File: config.mk
export PLATFORM = asap7
export DESIGN_NAME = seq_multiplier
export DESIGN_NICKNAME = d
export VERILOG_FILES = /design/src/rtl/mult_pkg.sv /design/src/rtl/seq_multiplier.sv
export SDC_FILE = /design/constraint.sdc
export NUM_CORES = 1
export LEC_CHECK = 0
export BUFFER_PORTS_ARGS = -buffer_cell BUFx2_ASAP7_75t_R
export CORE_MARGIN = 2.5
export CORE_UTILIZATION = 54
export CORNER = BC
export DETAILED_ROUTE_END_ITERATION = 8
export GPL_ROUTABILITY_DRIVEN = 0
export HOLD_SLACK_MARGIN = 10.0
export PLACE_DENSITY = 0.86
export REMOVE_ABC_BUFFERS = 1
export SLEW_MARGIN = 20
export SYNTH_ARGS = -nofsm -noshare
export SYNTH_HDL_FRONTEND = slang
export SYNTH_SLANG_ARGS = --single-unit
File: constraint.sdc
# times in ps, capacitances in fF
create_clock -name clk -period 280 [get_ports clk]
set_input_delay 56 -clock clk [delete_from_list [all_inputs] [get_ports clk]]
set_output_delay 56 -clock clk [all_outputs]
set_load 5 [all_outputs]
File: src/rtl/mult_pkg.sv
// Shared definitions for the sequential multiplier: FSM state type and its encoding width.
package mult_pkg;

    localparam int STATE_W = 2;

    typedef enum logic [STATE_W-1:0] {
        ST_IDLE = 2'd0,
        ST_RUN  = 2'd1,
        ST_DONE = 2'd2
    } state_e;

endpackage

File: src/rtl/seq_multiplier.sv
// Shift-add multiplier: WIDTH x WIDTH -> 2*WIDTH over WIDTH+1 cycles, start/done handshake,
// per-operation signed mode handled by sign-magnitude conditioning around an unsigned core.
module seq_multiplier
    import mult_pkg::*;
#(
    parameter int WIDTH = 8
) (
    input  logic               clk,
    input  logic               rst_n,
    input  logic               start,
    input  logic               is_signed,
    input  logic [WIDTH-1:0]   A,
    input  logic [WIDTH-1:0]   B,
    output logic [2*WIDTH-1:0] P,
    output logic               busy,
    output logic               done
);

    localparam int CNT_W = $clog2(WIDTH);

    state_e             state_q, state_d;
    logic [WIDTH-1:0]   mcand_q, mcand_d;
    logic [2*WIDTH-1:0] acc_q, acc_d;
    logic [CNT_W-1:0]   cnt_q, cnt_d;
    logic               neg_q, neg_d;
    logic [2*WIDTH-1:0] p_q, p_d;
    logic               done_q, done_d;

    logic [WIDTH-1:0]   a_mag, b_mag;
    logic [WIDTH:0]     upper_sum;
    logic [2*WIDTH-1:0] acc_step;

    // Magnitude of the most negative value is 2^(WIDTH-1), which still fits unsigned.
    assign a_mag = (is_signed && A[WIDTH-1]) ? -A : A;
    assign b_mag = (is_signed && B[WIDTH-1]) ? -B : B;

    // Lower half of the accumulator carries the shrinking multiplier; its LSB gates the add.
    assign upper_sum = acc_q[0] ? {1'b0, acc_q[2*WIDTH-1:WIDTH]} + {1'b0, mcand_q}
                                : {1'b0, acc_q[2*WIDTH-1:WIDTH]};
    assign acc_step  = {upper_sum, acc_q[WIDTH-1:1]};

    always_comb begin
        state_d = state_q;
        mcand_d = mcand_q;
        acc_d   = acc_q;
        cnt_d   = cnt_q;
        neg_d   = neg_q;
        p_d     = p_q;
        done_d  = 1'b0;
        case (state_q)
            ST_IDLE, ST_DONE: begin
                if (start) begin
                    mcand_d = a_mag;
                    acc_d   = {{WIDTH{1'b0}}, b_mag};
                    cnt_d   = '0;
                    neg_d   = is_signed & (A[WIDTH-1] ^ B[WIDTH-1]);
                    state_d = ST_RUN;
                end else begin
                    state_d = ST_IDLE;
                end
            end
            ST_RUN: begin
                acc_d = acc_step;
                cnt_d = cnt_q + 1'b1;
                // Result lands on the same edge that enters DONE so P is valid while done is high.
                if (cnt_q == CNT_W'(WIDTH - 1)) begin
                    state_d = ST_DONE;
                    p_d     = neg_q ? -acc_step : acc_step;
                    done_d  = 1'b1;
                end
            end
            default: state_d = ST_IDLE;
        endcase
    end

    always_ff @(posedge clk or negedge rst_n) begin
        if (!rst_n) begin
            state_q <= ST_IDLE;
            mcand_q <= '0;
            acc_q   <= '0;
            cnt_q   <= '0;
            neg_q   <= 1'b0;
            p_q     <= '0;
            done_q  <= 1'b0;
        end else begin
            state_q <= state_d;
            mcand_q <= mcand_d;
            acc_q   <= acc_d;
            cnt_q   <= cnt_d;
            neg_q   <= neg_d;
            p_q     <= p_d;
            done_q  <= done_d;
        end
    end

    assign P    = p_q;
    assign busy = (state_q == ST_RUN);
    assign done = done_q;

endmodule

# Word-level counts from Yosys, hierarchy flattened

Cells that the tools add are included.

Register bits: 47
Latch bits: 0
RAM bits: 0
ROM bits: 0
Output and inout bits: 18
Word-level logic and storage cells: 40
Memories kept: 0

Add/subtract/negate cells: 5
Multiply operators: 0
Divide/modulo/power cells: 0
Magnitude comparators: 0
Equal/unequal tests: 5
Shifts and indexed selects: 0
Mux-type cells: 13
Bitwise logic cells: 2
Reduce and logical (&&, ||, !) cells: 8

Operators with widths:

| cell                                                            | number |
|---|---|
| 16-bit 2-to-1 mux                                               | 2 |
| 16-bit case mux with 2 select lines                             | 1 |
| 8-bit 2-to-1 mux                                                | 2 |
| 16-bit negator                                                  | 1 |
| 8-bit negator                                                   | 2 |
| 8-bit by 8-bit adder with 9-bit output                          | 1 |
| 9-bit 2-to-1 mux                                                | 1 |
| 3-bit case mux with 2 select lines                              | 1 |
| 2-bit AND reduction                                             | 3 |
| 2-bit case mux with 2 select lines                              | 1 |
| 3-bit by 1-bit adder with 3-bit output, second input constant   | 1 |
| 3-bit == test, second input constant                            | 1 |
| 1-bit 2-to-1 mux                                                | 3 |
| 3-bit 2-to-1 mux                                                | 1 |
| 2-bit by 1-bit == test with 1-bit output, second input constant | 1 |
| 2-bit == test, second input constant                            | 1 |
| 1-bit logical AND                                               | 2 |
| 2-bit logical NOT                                               | 1 |
| 2-bit 2-to-1 mux                                                | 1 |
| 2-bit by 1-bit != test with 1-bit output, second input constant | 1 |
| 2-bit != test, second input constant                            | 1 |
| 2-bit nonzero test                                              | 1 |
| 2-bit OR reduction                                              | 1 |
| 1-bit bitwise AND                                               | 1 |
| 1-bit bitwise XOR                                               | 1 |

# Logic depth before layout (Yosys ltp)

Gate-level depths: netlist of the first run.

Depth in word-level cells: 4
Depth in mapped cells: 9
Depth with buffers taken out: 9

# Worst setup path before layout of the first run

OpenSTA, ideal clock, no wires.

Path type: reg2reg
Start: reg acc_q[9]
End: reg p_q[14], in the netlist P[14]
Arrival time: 269.1 ps
Data required time: 274.1 ps
Slack: 4.9 ps
Stages on the path, launching flop included: 10
Clock period less this slack: 275.1 ps
Path through: DFFASRHQNx1 -> INVx1 -> FAx1 -> MAJx2 -> OR4x1 -> OA211x2 -> OA211x2 -> AND5x1 -> OR4x1 -> OA211x2

Cells in the longest elaborated chain, start to end: 4

Ends and longest elaborated chain:

| what                                   | line                 | RTL |
|---|---|---|
| start, declared                        | seq_multiplier.sv:23 | `logic [2*WIDTH-1:0] acc_q, acc_d;` |
| start signal, assigned                 | seq_multiplier.sv:80 | `acc_q <= '0;` |
| start signal, assigned                 | seq_multiplier.sv:88 | `acc_q <= acc_d;` |
| 8-bit by 8-bit adder with 9-bit output | seq_multiplier.sv:38 | `assign upper_sum = acc_q[0] ? {1'b0, acc_q[2*WIDTH-1:WIDTH]} + {1'b0, mcand_q}` |
| 9-bit 2-to-1 mux (*)                   | seq_multiplier.sv:38 |  |
| 16-bit negator                         | seq_multiplier.sv:68 | `p_d = neg_q ? -acc_step : acc_step;` |
| 16-bit 2-to-1 mux (*)                  | seq_multiplier.sv:68 |  |
| end signal, assigned                   | seq_multiplier.sv:91 | `p_q <= p_d;` |
| end, declared                          | seq_multiplier.sv:26 | `logic [2*WIDTH-1:0] p_q, p_d;` |

Every way passes the cells marked *; elsewhere a longest branch is shown, timed or not.
A chain may end at the register's enable or synchronous reset.

# Worst setup path after layout of the first run

Start: reg mcand_q[0]
End: reg p_q[14], in the netlist P[14]

Cells in the longest elaborated chain, start to end: 4

Ends and longest elaborated chain:

| what                                       | line                 | RTL |
|---|---|---|
| start, declared                            | seq_multiplier.sv:22 | `logic [WIDTH-1:0] mcand_q, mcand_d;` |
| start signal, assigned                     | seq_multiplier.sv:87 | `mcand_q <= mcand_d;` |
| 8-bit by 8-bit adder with 9-bit output (*) | seq_multiplier.sv:38 |  |
| 9-bit 2-to-1 mux (*)                       | seq_multiplier.sv:38 |  |
| 16-bit negator                             | seq_multiplier.sv:68 |  |
| 16-bit 2-to-1 mux (*)                      | seq_multiplier.sv:68 |  |

Marked as above.

==> results of run 1 <==
[critical path: cells and delay by family (launching register included)]
family / cells / cell delay, ps
DFF: 1 / 49
and+or+nand+nor: 4 / 88
AOI/OAI and AO/OA: 3 / 78
adders and majority gates: 2 / 55
[kinds of logic after synthesis]
group | count (synthesis) | share of synthesized area, %
and+or+nand+nor | 112 | 21.4
AOI/OAI and AO/OA | 104 | 24.6
buffers and inverters | 58 | 7.29
DFF | 47 | 35.9
xor gates and xnor gates | 30 | 9.70
adders and majority gates | 3 | 0.941
other | 1 | 0.0882
[per-stage QoR]
step | setup TNS, ps | cells
2_1_floorplan | -17.9 | 377
3_3_place_gp | 0 | 501
3_5_place_dp | 0 | 501
4_1_cts | 0 | 509
5_1_grt | 0 | 510
6_report | 0 | 510
[sequential cells by signal, indices dropped and copies added (netlist names)]
name and cells:
P 16, acc_q 16, mcand_q 8, cnt_q 3
state_q 2, done 1, neg_q 1
[worst paths after layout]
| path | from | endpoint | slack (ps) | depth (start not counted) |
|---|---|---|---|---|
| max | mcand_q[0] | P[14] | 8 | 9 |
| min | A[0] | mcand_q[0] | 28 | 2 |
| max reg2reg | mcand_q[0] | P[14] | 8 | 9 |
| min reg2reg | P[13] | P[13] | 44 | 1 |
| max in group asynchronous | rst_n | mcand_q[7] | 207 | 1 |
| min in group asynchronous | rst_n | done | 37 | 1 |
[cell usage in the layout (no fill, tap or decap), types with 6 or more instances in the layout]
master / synthesis / layout
AND2x2: 14 / 14
AND3x1: 20 / 20
AO21x1: 34 / 34
AOI211x1: 6 / 6
BUFx2: 16 / 42
BUFx3: 3 / 20
DFFASRHQNx1: 47 / 47
INVx1: 34 / 34
NAND2x1: 22 / 22
NOR2x1: 12 / 12
OA211x2: 12 / 12
OA21x2: 19 / 19
OAI22x1: 17 / 17
OR2x2: 10 / 10
OR3x1: 13 / 13
TIEHIx1: 1 / 47
XOR2x2: 26 / 26
[final cells by class]
class,count,share of cell area (%)
Multi-Input combinational cell,249,49.7
Sequential cell,47,31.3
Timing Repair Buffer,57,7.81
Tie cell,47,3.61
Tap cell,68,3.48
Inverter,34,2.61
Clock buffer,7,1.36
Clock inverter,1,0.128
[per-layer routing]
layer	track usage, %	wire (um)	vias up
M7	0	0	-
M6	0	0	0
M5	1.30	29	0
M4	1.76	111	26
M3	10.7	456	239
M2	11.9	345	1913
M1	-	-	1356
[power groups by stage]
stage / registers [mW] / clock network [mW] / logic, mW
global route: 0.564 / 0.156 / 1.46
global placement: 0.559 / 0 / 1.37
floorplan: 0.608 / 0 / 1.10
finish: 0.554 / 0.148 / 1.41
detailed placement: 0.561 / 0 / 1.39
CTS: 0.554 / 0.149 / 1.39
[timing repair]
item / 4_1_cts / 5_1_grt
hold buffers: 0 / 0
endpoints found under the setup margin: 0 / 1
setup buffers: 0 / 1
gates resized for setup: 0 / 1
==> impl_metrics.json, run 1 <==
{
  "outcome": "complete, no violations",
  "p_comb_share_pct": 66.7,
  "avgViaCountPerCell": 6.93,
  "area_growth_pct": 14.8,
  "crit_fanout": 5,
  "p_leak_nw": 29.4,
  "die_y_um": 14.6,
  "grt_overflow": 0,
  "ant_nets": 0,
  "synth_area_leaders": "DFFASRHQNx1 36%, XOR2x2 8.4%, AO21x1 6.0%",
  "die_area_um2": 213,
  "grt_pass1_wl_um": 1520,
  "switching_share_pct": 44.3,
  "portBuffers": 37,
  "synth_common_cells": "47 x DFFASRHQNx1, 34 x AO21x1, 34 x INVx1",
  "path_cells": "NOR2x1, FAx1, MAJx2, OR4x1, OA211x2, OA211x2, AND5x2, OR4x1, OA211x2",
  "placementRows": 34,
  "stdcell_area_um2": 56.9,
  "fmax_mhz": 3680,
  "skew_ps": 4.91,
  "required_ps": 320,
  "grt_pass1_vias": 3188,
  "clock_tree.buffer_depth": 2,
  "layout.nets": 462,
  "p_sw_mw": 0.933,
  "diodes": 0,
  "worst_pin_slew_ps": 151,
  "totalPowerFinal_mw": 2.11,
  "grt_usage_pct": 5.32,
  "syn_avg_cell_area_um2": 0.140,
  "critPathMostFrequentCell": "OA211x2",
  "endpoint_kind": "register",
  "start_util_pct": 56.8,
  "synth_cells": 355,
  "postSynth.asyncResetShare_pct": 100,
  "cts_tree": "done",
  "p_seq_share_pct": 26.3,
  "p_per_area_nw_per_um2": 37000,
  "wl_um": 942,
  "io_pins": 38,
  "holdWs_ps": 27.6,
  "path_class": "register to register",
  "synth-warning-count": 1,
  "drc_errors": 0,
  "drv_cap": 0,
  "h-tree-depth": 2,
  "synth-seq-cells": 47,
  "synth.distinct_cells": 37,
  "clk_latency_ps": 43,
  "finalWorstSetupSlack_ps": 7.92,
  "post-route-util_pct": 65.2,
  "die_w_um": 14.6,
  "intPower_mw": 1.18,
  "synth_most_common_cell": "DFFASRHQNx1",
  "synth_area_leader_cell": "DFFASRHQNx1",
  "finalCritPeriodShare_pct": 97.2,
  "finalSetupViolations": 0,
  "firstDrtPassIters": 4,
  "finalMaxSlewViolations": 0,
  "drive_gt1_share_pct": 36.0,
  "worstSetupStartpointType": "register",
  "core-area_um2": 87.2,
  "hpwlAfterDp_um": 748,
  "multiInputGateArea_um2": 28.3,
  "clock_sinks": 47,
  "n_fill_cell": 435,
  "finalHoldViolCount": 0,
  "relSlewSlack_pct": 52.7,
  "pre_cts_ws_ps": 8.60,
  "synthFlopType": "DFFASRHQNx1",
  "post_drt_wl_per_cell_um": 1.85,
  "period_minus_slack_ps": 272,
  "root_buffer": "BUFx2",
  "hp-class": "input pin to register",
  "clkPwrFrac_pct": 7.0,
  "vias": 3534,
  "synth_top_area_share_pct": 35.9,
  "grt_start_max_net_pins": 48,
  "synth_area_um2": 49.6,
  "slowest_delay_ps": 49,
  "worst_path_max_delay_cell": "DFFASRHQNx1",
  "cts_buffers": 5,
  "path_clk_slew_ps": 31,
  "dpl_cell_area_um2": 55.8,
  "ys_seq_area_share_pct": 35.9,
  "rsz0062_at_grt": "false",
  "drtIter0Drc": 86,
  "regArea_um2": 17.8,
  "vdd_drop_max_mv": 9.36,
  "worstPathArrival_ps": 312
}
No activity file was read; power rests on OpenSTA's default activity.
==> inputs of run 2 (changes only) <==
Settings changed: CORE_MARGIN 2.5 to default, CORE_UTILIZATION 54 to 60, PLACE_DENSITY 0.86 to 0.9.
Clock period 280 ps to 347 ps, I/O delays scaled along.
==> impl_metrics.json, run 2 (same netlist as run 1, synthesis figures left out) <==
{
  "drc_errors": 0,
  "drive_gt1_share_pct": 33.5,
  "hpwlAfterDp_um": 671,
  "post-route-util_pct": 68.8,
  "stdcell_area_um2": 55.3,
  "period_minus_slack_ps": 291,
  "dp_cells": 485,
  "firstDrtPassIters": 5,
  "diodes": 0,
  "die_y_um": 11.1,
  "io_pins": 38,
  "finalCritPeriodShare_pct": 83.8,
  "clock_tree.buffer_depth": 2,
  "grt_pass1_wl_um": 1470,
  "cts_tree": "done",
  "pre_cts_ws_ps": 62.3,
  "drv_cap": 0,
  "skew_ps": 4.13,
  "clock_sinks": 47,
  "tns_ps": 0,
  "p_leak_nw": 28.1,
  "finalSetupViolations": 0,
  "vias": 3475,
  "crit_fanout": 15,
  "drtIter0Drc": 52,
  "portBuffers": 37,
  "final_cell_mix": "47 x DFFASRHQNx1, 47 x TIEHIx1, 42 x BUFx2",
  "grt_start_max_net_pins": 48,
  "die_w_um": 11.1,
  "outcome": "complete, no violations",
  "cts_resized": 0,
  "dpl_cell_area_um2": 54.5,
  "cts_setup_buffers": 0,
  "grt_pass1_vias": 3256,
  "start_util_pct": 61.7,
  "clk_latency_ps": 43,
  "path_class": "register to register",
  "die_area_um2": 123,
  "rsz0062_at_grt": "false",
  "hp-class": "input pin to register",
  "h-tree-depth": 2,
  "vdd_drop_max_mv": 7.12,
  "grt_overflow": 0,
  "holdWs_ps": 41.1,
  "regArea_um2": 17.8,
  "endpoint_kind": "register",
  "required_ps": 377,
  "n_fill_cell": 414,
  "grt_usage_pct": 9.08,
  "root_buffer": "BUFx2",
  "worstSetupStartpointType": "register",
  "avgViaCountPerCell": 7.05,
  "wl_um": 876,
  "finalHoldViolCount": 0,
  "fmax_mhz": 3440,
  "worst_pin_slew_ps": 155,
  "layout.nets": 447,
  "placementRows": 33,
  "area_growth_pct": 11.5,
  "core-area_um2": 80.4,
  "ant_nets": 0,
  "p_per_area_nw_per_um2": 29700,
  "finalWorstSetupSlack_ps": 56.2,
  "final_cells": 493,
  "post_drt_wl_per_cell_um": 1.78,
  "relSlewSlack_pct": 51.5,
  "finalMaxSlewViolations": 0,
  "path_clk_slew_ps": 32,
  "multiInputGateArea_um2": 28.1,
  "cts_buffers": 5,
  "cts_hold_buf": 0,
  "totalPowerFinal_mw": 1.64,
  "worstPathArrival_ps": 321
}
[run 2: cell count changes in the layout (fill, tap and decap cells not counted), sizes merged]
| cell | change |
|---|---|
| BUF | -16 |
| INV | +1 |
[run 2: path summary, 6_finish.rpt]
kind                       startpoint    endpoint  slack, ps  cells after the start
setup reg to reg             acc_q[0]       P[14]         56                      7
hold reg to reg              cnt_q[1]    cnt_q[1]         44                      1
setup / recovery             acc_q[0]       P[14]         56                      7
hold / removal                   A[0]  mcand_q[0]         41                      2
min in group asynchronous       rst_n        P[3]         51                      1
max in group asynchronous       rst_n   acc_q[15]        261                      1
[run 2: layout make-up]
type,instances,share of cell area [%]
multi-input combinational,249,50.8
sequential,47,32.2
timing repair buffer,42,5.67
tie,47,3.72
tap,66,3.48
inverter,34,2.69
clock buffer,6,1.08
clock inverter,2,0.316
[run 2: layer usage]
| layer | track usage (%) | up-vias | wire, um |
|---|---|---|---|
| M1 | - | 1327 | - |
| M7 | 0 | - | 0 |
| M5 | 1.91 | 0 | 18 |
| M3 | 18.6 | 215 | 447 |
| M4 | 2.33 | 29 | 92 |
| M6 | 0 | 0 | 0 |
| M2 | 21.4 | 1904 | 318 |
[run 2: worst max-delay path: stages, from the launching register on]
cell and delay, ps:
DFFASRHQNx1 83, INVx1 38, OA211x2 40, AOI21x1 9
AND3x1 29, AND5x1 39, OR4x1 16, OA211x2 19
[run 2: report_power, final]
part | total [mW] | switching (mW) | internal [mW] | leakage, nW
sequential | 0.493 | 0.153 | 0.340 | 5.41
combinational | 1.04 | 0.519 | 0.518 | 22.1
clock | 0.113 | 0.0691 | 0.0437 | 0.576
==> inputs of run 3 (changes only) <==
Settings changed: ABC_AREA from default to 1.
Clock period 347 ps to 280 ps, I/O delays scaled along.
==> impl_metrics.json, run 3 <==
{
  "outcome": "complete, no violations",
  "synth-seq-cells": 47,
  "drtIter0Drc": 84,
  "cts_hold_buf": 0,
  "drc_errors": 0,
  "finalCritPeriodShare_pct": 94.6,
  "path_delay_family": "buffers and inverters",
  "post_drt_wl_per_cell_um": 1.51,
  "clk_latency_ps": 43,
  "fmax_mhz": 3770,
  "slowest_delay_ps": 54,
  "p_per_area_nw_per_um2": 32900,
  "start_util_pct": 62.4,
  "finalMaxSlewViolations": 0,
  "path_clk_slew_ps": 34,
  "switching_share_pct": 46.5,
  "rr_endpoint": "P[13]",
  "grt.m3_usage_pct": 17.7,
  "cts_resized": 0,
  "period_minus_slack_ps": 265,
  "postSynth.asyncResetShare_pct": 100,
  "clock_tree.buffer_depth": 2,
  "r2r_setup_slack_ps": 15,
  "drv_cap": 0,
  "die_w_um": 11.2,
  "critical_path_buf_inv_count": 3,
  "grt_start_max_net_pins": 48,
  "grt-busiest-layer": "M2",
  "root_buffer": "BUFx2",
  "worst_path_max_delay_cell": "DFFASRHQNx1",
  "cts_setup_buffers": 0,
  "synth.distinct_cells": 32,
  "worst-path-stages": 12,
  "grt_pass1_vias": 3157,
  "h-tree-depth": 2,
  "cts_tree": "done",
  "holdWs_ps": 24.9,
  "synth_area_um2": 50.7,
  "synthFlopType": "DFFASRHQNx1",
  "cp-endpoint": "P[13]",
  "area_growth_pct": 12.6,
  "syn_avg_cell_area_um2": 0.131,
  "grtUsagem2_pct": 18.1,
  "cts_buffers": 5,
  "m4_usage_pct": 2.11,
  "grt_overflow": 0,
  "grt_pass1_wl_um": 1350,
  "final_cell_mix": "63 x INVx1, 52 x NOR2x1, 47 x DFFASRHQNx1, 47 x TIEHIx1, 42 x BUFx2",
  "p_leak_nw": 29.1,
  "drive_gt1_share_pct": 25.5,
  "worstPathArrival_ps": 295,
  "ant_nets": 0,
  "grt_usage_pct": 8.18,
  "io_pins": 38,
  "p_seq_share_pct": 27.8,
  "final_common_cell": "INVx1",
  "clkPwrFrac_pct": 6.6,
  "portBuffers": 37,
  "dr_wl_m4_um": 85,
  "p_comb_share_pct": 65.6,
  "intPower_mw": 1.01,
  "worstSetupStartpointType": "register",
  "synth_top_area_share_pct": 35.1,
  "finalSetupViolations": 0,
  "die_area_um2": 125,
  "m2_length_um": 284,
  "dp_cells": 524,
  "diodes": 0,
  "rsz0062_at_grt": "false",
  "wl_um": 803,
  "synth-warning-count": 1,
  "n_fill_cell": 426,
  "clock_sinks": 47,
  "skew_ps": 4.83,
  "ff2ff_path_depth": 12,
  "endpoint_kind": "register",
  "vdd_drop_max_mv": 7.92,
  "finalHoldViolCount": 0,
  "worst_pin_slew_ps": 149,
  "hp-class": "input pin to register",
  "synth_most_common_cell": "INVx1",
  "relSlewSlack_pct": 53.3,
  "m3_length_um": 416,
  "core-area_um2": 81.3,
  "ys_seq_area_share_pct": 35.1,
  "firstDrtPassIters": 4,
  "path_class": "register to register",
  "critPathMostFrequentCell": "AOI21x1",
  "synth_cells": 386,
  "critPathLaunch": "acc_q[9]",
  "path_cells": "INVx1, FAx1, INVx1, NAND2x1, AOI21x1, OR2x2, AOI21x1, NOR2x2, AOI21x1, BUFx3, XOR2x1, AO21x1",
  "required_ps": 310,
  "r2r_start": "acc_q[9]",
  "avgViaCountPerCell": 6.30,
  "die_y_um": 11.2,
  "synth_area_leaders": "DFFASRHQNx1 35%, NOR2x1 9.0%, XOR2x2 7.6%",
  "crit_fanout": 3,
  "placementRows": 33,
  "hpwlAfterDp_um": 660,
  "synth_area_leader_cell": "DFFASRHQNx1",
  "vias": 3353,
  "synth_common_cells": "63 x INVx1, 52 x NOR2x1, 47 x DFFASRHQNx1",
  "layout.nets": 486,
  "final_cells": 532,
  "p_sw_mw": 0.875
}
==> run 3: final cells by class <==
type | instances | area, um2 | area share (%)
clock buffers | 5 | 0.365 | 0.639
clock inverters | 3 | 0.277 | 0.485
inverters | 64 | 2.81 | 4.93
multi-input cells | 254 | 28.3 | 49.6
flip-flops and latches | 47 | 17.8 | 31.2
well taps | 66 | 1.92 | 3.37
tie cells | 47 | 2.06 | 3.60
repair buffers | 46 | 3.54 | 6.21
==> run 3: power groups by stage <==
stage / Clock, mW / Combinational, mW / Sequential (mW)
final: 0.124 / 1.23 / 0.523
after global routing: 0.131 / 1.29 / 0.531
after CTS: 0.124 / 1.24 / 0.523
after detailed placement: 0 / 1.23 / 0.531
after global placement: 0 / 1.22 / 0.527
after floorplan: 0 / 1.05 / 0.541
==> run 3: worst min-delay path by stage <==
stage	endpoint	startpoint	cells past startpoint
global route	mcand_q[0]	A[0]	2
finish	mcand_q[0]	A[0]	2
CTS	mcand_q[0]	A[0]	2
floorplan	P[0]	rst_n	0
global placement	cnt_q[0]	cnt_q[0]	1
detailed placement	mcand_q[7]	mcand_q[7]	1
==> run 3: stage by stage <==
step                      area, um2  power (mW)  util, %  setup WS (ps)  TNS (ps)
final                          57.1        1.88     70.2           15.0         0
after detailed placement       56.4        1.77     69.4           20.8         0
after global placement         56.4        1.75     69.4           26.2         0
after floorplan                51.0        1.59        -          -30.4     -88.8
after global routing           57.1        1.95     70.2           4.03         0
after CTS                      57.1        1.88     70.2           15.1         0
==> run 3: layer usage <==
metal | up-vias | part of all wire [%]
M1 | 1323 | -
M2 | 1820 | 35
M3 | 192 | 52
M4 | 18 | 11
M5 | 0 | 2.1
M6 | 0 | 0
M7 | - | 0
==> run 3: cell families after synthesis <==
group                    synth area share (%)
flip-flops                               35.1
AO/OA/AOI/OAI                            19.6
adder cells (fa/ha/maj)                 0.403
AND/OR/NAND/NOR                          23.1
buffers and inverters                    9.00
other                                  0.0863
XOR/XNOR                                 12.7
